## src/rtl/deserializador.sv

```systemverilog
// Serial-to-parallel front end for the 8-entry queue: MSB-first bit assembly, push on queue not-full.
// Optional even-parity frame check is enabled by defining PARITY_EN.
module deserializador #(
    parameter int unsigned WIDTH = 8
) (
    input  logic             clk_10KHz,
    input  logic             reset,
    input  logic             data_in,
    input  logic             write_in,
    input  logic             full_in,
    output logic [WIDTH-1:0] data_out,
    output logic             enqueue_out,
    output logic             status_out,
    output logic             parity_err_out
);

    localparam int unsigned CW = $clog2(WIDTH + 2);
`ifdef PARITY_EN
    localparam int unsigned FRAME = WIDTH + 1;
`else
    localparam int unsigned FRAME = WIDTH;
`endif

    typedef enum logic [1:0] {IDLE, RECV, HOLD} state_t;

    state_t           state, state_n;
    logic [CW-1:0]    count, count_n;
    logic [WIDTH-1:0] shreg, shreg_n;
    logic [WIDTH-1:0] data_n;
    logic             enq_n;
    logic             status_n;
`ifdef PARITY_EN
    logic             par, par_n;
    logic             perr_n;
`endif

    // State and output registers
    always_ff @(posedge clk_10KHz or negedge reset) begin
        if (!reset) begin
            state       <= IDLE;
            count       <= '0;
            shreg       <= '0;
            data_out    <= '0;
            enqueue_out <= 1'b0;
            status_out  <= 1'b1;
`ifdef PARITY_EN
            par            <= 1'b0;
            parity_err_out <= 1'b0;
`endif
        end else begin
            state       <= state_n;
            count       <= count_n;
            shreg       <= shreg_n;
            data_out    <= data_n;
            enqueue_out <= enq_n;
            status_out  <= status_n;
`ifdef PARITY_EN
            par            <= par_n;
            parity_err_out <= perr_n;
`endif
        end
    end

`ifndef PARITY_EN
    assign parity_err_out = 1'b0;
`endif

    // Next-state and next-output logic
    always_comb begin
        state_n  = state;
        count_n  = count;
        shreg_n  = shreg;
        data_n   = data_out;
        enq_n    = 1'b0;
        status_n = status_out;
`ifdef PARITY_EN
        par_n    = par;
        perr_n   = 1'b0;
`endif
        case (state)
            IDLE: begin
                if (write_in) begin
                    shreg_n = {shreg[WIDTH-2:0], data_in};
                    count_n = CW'(1);
                    state_n = RECV;
`ifdef PARITY_EN
                    par_n   = data_in;
`endif
                end
            end
            RECV: begin
                if (write_in) begin
                    // The trailing parity bit only feeds the running XOR, never the word
                    if (count < CW'(WIDTH)) begin
                        shreg_n = {shreg[WIDTH-2:0], data_in};
                    end
                    count_n = count + CW'(1);
`ifdef PARITY_EN
                    par_n   = par ^ data_in;
`endif
                    if (count_n == CW'(FRAME)) begin
                        state_n  = HOLD;
                        status_n = 1'b0;
                    end
                end
            end
            HOLD: begin
`ifdef PARITY_EN
                if (par) begin
                    perr_n   = 1'b1;
                    status_n = 1'b1;
                    count_n  = '0;
                    state_n  = IDLE;
                end else
`endif
                if (!full_in) begin
                    data_n   = shreg;
                    enq_n    = 1'b1;
                    status_n = 1'b1;
                    count_n  = '0;
                    state_n  = IDLE;
                end
            end
            default: begin
                state_n = IDLE;
                count_n = '0;
            end
        endcase
    end

endmodule
```

## config.mk

```make
export PLATFORM = ihp-sg13g2
export DESIGN_NAME = deserializador
export DESIGN_NICKNAME = d
export VERILOG_FILES = /design/src/rtl/deserializador.sv
export SDC_FILE = /design/constraint.sdc
export NUM_CORES = 1
export LEC_CHECK = 0
export BUFFER_PORTS_ARGS = -buffer_cell sg13g2_buf_4
export CAP_MARGIN = 10
export CORE_AREA = 30 30 93 96
export DETAILED_ROUTE_END_ITERATION = 10
export DIE_AREA = 0 0 123 126
export HOLD_SLACK_MARGIN = 0.1
export PLACE_DENSITY = 0.71
export REMOVE_ABC_BUFFERS = 1
export SLEW_MARGIN = 20
export SYNTH_ARGS = -nofsm -noshare
export SYNTH_HDL_FRONTEND = slang
export SYNTH_SLANG_ARGS = --single-unit
```

## constraint.sdc

```tcl
create_clock -name clk_10KHz -period 1.6 [get_ports clk_10KHz]
set_input_delay 0.16 -clock clk_10KHz [delete_from_list [all_inputs] [get_ports clk_10KHz]]
set_output_delay 0.16 -clock clk_10KHz [all_outputs]
set_load 0.01 [all_outputs]
```

==> After elaboration in Yosys (flattened, before gate mapping) <==
Cells that the tools add are included.
{ "word_totals": {"ff_bits": 24, "input_bits": 5, "output_inout_bits": 11, "wordCells": 44} }
{ "op_classes": {"add_sub_neg": 1, "magnitude_cmp": 1, "eq_ne": 8, "muxes": 19, "n_bitwise": 1, "reduce_logical": 8} }
{ "ops": {"columns": ["cell", "count"], "rows": [
  ["two-way mux 8 bit", 3],
  ["case mux 8 bit (2 select lines)", 1],
  ["two-way mux 4 bit", 3],
  ["case mux 4 bit (3 select lines)", 1],
  ["AND reduction 4 bit", 3],
  ["!= test 2 bit (second input constant)", 5],
  ["two-way mux 2 bit", 4],
  ["case mux 2 bit (3 select lines)", 1],
  ["two-way mux 1 bit", 5],
  ["adder 4 x 1 -> 4 bit (second input constant)", 1],
  ["== test 4 bit (second input constant)", 1],
  ["< comparator 4 bit (second input constant)", 1],
  ["nonzero test 2 bit", 2],
  ["AND reduction 3 bit", 1],
  ["== test 2 x 1 -> 1 bit (second input constant)", 1],
  ["== test 2 bit (second input constant)", 1],
  ["logical NOT 2 bit", 1],
  ["case mux 1 bit (2 select lines)", 1],
  ["AND reduction 2 bit", 1],
  ["inverter 1 bit", 1]
]} }

==> Longest topological paths before layout <==
{ "logic_depth": {"word_depth": 5, "ltp_mapped": 4, "depth_no_buf": 3} }

==> Least setup slack after synthesis <==
Ideal clock, no wire load.
{ "synth_timing": {"path_type": "register -> register", "from": "register state[1]", "to": "register data_out[0]", "setup_ps": 122, "arrival_ps": 670, "required_time_ps": 1478, "slack_ps": 808, "stages_incl_launch_ff": 5, "n_path_buf": 1, "period_less_slack_ps": 792, "path_cell_list": "dfrbpq_1 -> nand2b_1 -> nor2_1 -> buf_8 -> mux2_1"} }
{ "synth_between": {"elab_chain_len": 2} }
{ "synth_rtl": {"columns": ["element", "line_no", "text"], "rows": [
  ["start: declaration", "26", "state_t state, state_n;"],
  ["start signal: assignment", "51", "state <= state_n;"],
  ["== test 2 bit", "80", "case (state)"],
  ["AND reduction 2 bit (no line)", null, null],
  ["end signal: assignment", "54", "data_out <= data_n;"],
  ["end: declaration", "11", "output logic [WIDTH-1:0] data_out,"]
]} }
No other way between the ends.
A chain may end at the register's enable or synchronous reset.

==> Worst setup path after layout <==
{ "layout_timing": {"from": "register state[1]", "to": "register data_out[3]"} }
Same word-level chain as after synthesis.

==> results.sh <==
export IMPL_max_cap_viol_count=0
export IMPL_io_pins=16
export IMPL_htree_levels=2
export IMPL_diodes=0
export IMPL_synth_warnings=1
export IMPL_r2r_start="state[1]$_DFFE_PN0P_"
export IMPL_totalWireLength_um=2630
export IMPL_drive_gt1_frac=0.216
export IMPL_reg2reg_slack_ns=0.57
export IMPL_finalHoldViolCount=0
export IMPL_taps=0
export IMPL_worst_slew_pin_slew_ns=0.220
export IMPL_grt_start_max_net_pins=9
export IMPL_clk_pin_slew_ns=0.07
export IMPL_synth_seq_cells=24
export IMPL_die_x_um=123
export IMPL_dp_hpwl_um=2030
export IMPL_firstDrtPassIters=4
export IMPL_synth_ff_type="dfrbpq_1"
export IMPL_total_leakage_power_nw=130
export IMPL_antenna_left=0
export IMPL_worstPathCellList="nand2b_1 -> nor2_1 -> buf_1 -> mux2_1"
export IMPL_synth_seq_area_share=0.624
export IMPL_clock_sinks=24
export IMPL_rsz0062_at_grt="false"
export IMPL_synthSimpleGateAreaFrac=0.117
export IMPL_avgViaCountPerCell=6.11
export IMPL_synth_most_common_cell="dfrbpq_1"
export IMPL_drv_fanout=0
export IMPL_critical_path_arrival_ns=1.12
export IMPL_vias=623
export IMPL_synth_top_cell_area_share=0.624
export IMPL_synth_xor_area_frac=0
export IMPL_grt_first_pass_wirelength_um=4140
export IMPL_fmax_mhz=968
export IMPL_ff2ff_path_depth=4
export IMPL_first_iter_violations=41
export IMPL_cp_endpoint="data_out[3]$_DFFE_PN0P_"
export IMPL_antenna_found_initial=0
export IMPL_vdd_drop_max_v=0.00358
export IMPL_clock_path_buffers=2
export IMPL_synth_cell_types=23
export IMPL_required_ns=1.68
export IMPL_final_max_slew_viol_count=0
export IMPL_syn_to_final_growth_pct=12.7
export IMPL_period_share=0.645
export IMPL_synth_compound_area_share=0.0423
export IMPL_end_kind="register"
export IMPL_dpl_cell_area_mm2=0.00208
export IMPL_power_density_mw_per_mm2=781
export IMPL_grt_usage=0.0253
export IMPL_fillers=221
export IMPL_die_h_um=126
export IMPL_outcome="finished clean"
export IMPL_metal3_length_um=1230
export IMPL_cpPeakStageDelay_ns=0.28
export IMPL_numCtsBuffers=5
export IMPL_netlist_area_mm2=0.00189
export IMPL_core_area_mm2=0.00401
export IMPL_min_period_ns=1.03
export IMPL_hold_buffers=0
export IMPL_post_cts_setup_buffers=0
export IMPL_cts_tree="built"
export IMPL_rows=17
export IMPL_cts_root_buffer="buf_2"
export IMPL_maxSlewHeadroom=0.912
export IMPL_grt_pass1_vias=671
export IMPL_drc=0
export IMPL_p_total_w=0.00166
export IMPL_dr_wl_metal4_um=12
export IMPL_startpoint="state[1]$_DFFE_PN0P_"
export IMPL_synth_area_per_cell_um2=23.3
export IMPL_num_nets_final=109
export IMPL_setup_tns_ns=0
export IMPL_min_path_type="input pin to register"
export IMPL_wl_metal2_um=1390
export IMPL_drt_wirelength_per_cell_um=25.8
export IMPL_fin_util=0.530
export IMPL_synth_cells=81
export IMPL_crit_type="register to register"
export IMPL_clk_latency_ns=0.20
export IMPL_reg2reg_to="data_out[3]$_DFFE_PN0P_"
export IMPL_synthMuxAreaShare=0.174
export IMPL_cp_max_fo=8
export IMPL_setup_violations_final=0
export IMPL_synth_top_cells_by_area="dfrbpq_1 62%, mux2_1 16%, o21ai_1 1.9%"
export IMPL_final_area_mm2=0.00212
export IMPL_grt_ovfl_total=0
export IMPL_crit_slowest_cell="dfrbpq_1"
export IMPL_yosys_top_cells_count="24 x dfrbpq_1, 17 x mux2_1, 5 x inv_1"
export IMPL_initial_core_util=0.470
export IMPL_routabilityCongestion=0.487
export IMPL_numPortBuffers=14
export IMPL_synth_comb_area_leader="multiplexers"
export IMPL_synth_largest_area_cell="dfrbpq_1"
export IMPL_dieArea_mm2=0.0155
export IMPL_start_kind="register"
export IMPL_whs_ns=0.151
export IMPL_ctsResizeCount=0
export IMPL_skew_ns=0.00696
[kinds of logic (layout without fill, tap and decap cells)]
family,after synthesis,count (layout)
AOI/OAI and AO/OA,8,8
other,1,1
DFF,24,24
muxes,18,18
buffers and inverters,8,29
and+or+nand+nor,22,22
[cells in the final DEF (no fill, tap or decap)]
master    count
nand2_1       2
nor2b_1       3
buf_2         5
nor2b_2       1
a21oi_1       2
or2_1         1
buf_4        14
nor3_1        2
nand3b_1      2
mux2_1       17
nand2b_1      3
nand3_1       1
and3_1        1
nor2_1        4
or4_1         1
mux2_2        1
nor4_2        1
dfrbpq_1     24
tielo         1
buf_1         5
o21ai_1       4
inv_1         5
a21o_1        2
[flip-flops by register name (all words and copies together) (netlist names)]
register	count
shreg	8
count	4
enqueue_out	1
status_out	1
data_out	8
state	2
[area by class of cell]
class | count | area [um2] | area share
flip-flops and latches | 24 | 1180 | 0.553
multi-input cells | 48 | 630 | 0.296
repair buffers | 19 | 240 | 0.113
clock buffers | 5 | 45.4 | 0.0213
inverters | 5 | 27.2 | 0.0128
tie cells | 1 | 7.26 | 0.00342
[worst min path at each step]
stage,start,endpoint,cells past startpoint
floorplan,reset,count[0]$_DFFE_PN0P_,0
global placement,status_out$_DFFE_PN1P_,status_out$_DFFE_PN1P_,2
detailed placement,status_out$_DFFE_PN1P_,status_out$_DFFE_PN1P_,2
CTS,reset,shreg[0]$_DFFE_PN0P_,1
global route,reset,shreg[0]$_DFFE_PN0P_,1
finish,data_in,shreg[0]$_DFFE_PN0P_,2
[layer usage]
metal	GRT usage	part of all wire
Metal2	0.0607	0.53
Metal3	0.0428	0.47
Metal4	0	0.0046
Metal5	0	0
[worst max-delay path, delay by kind of cell, from the launching register on]
| kind | cells | cell delay, ns |
|---|---|---|
| flops | 1 | 0.28 |
| buf+inv | 1 | 0.22 |
| simple gates | 2 | 0.21 |
| mux | 1 | 0.21 |
[through the flow]
step,worst slack [ns],std cells
final,0.567,102
after global routing,0.475,102
after CTS,0.568,102
after detailed placement,0.603,97
after global placement,0.627,97
after floorplan,0.636,78
[where the power goes]
group	internal, W	switching (W)
Combinational	0.000212	0.000115
Clock	0.0000625	0.000114
Sequential	0.00106	0.0000908
Total	0.00134	0.000319
Note: power is estimated with default switching activity, not from simulation.
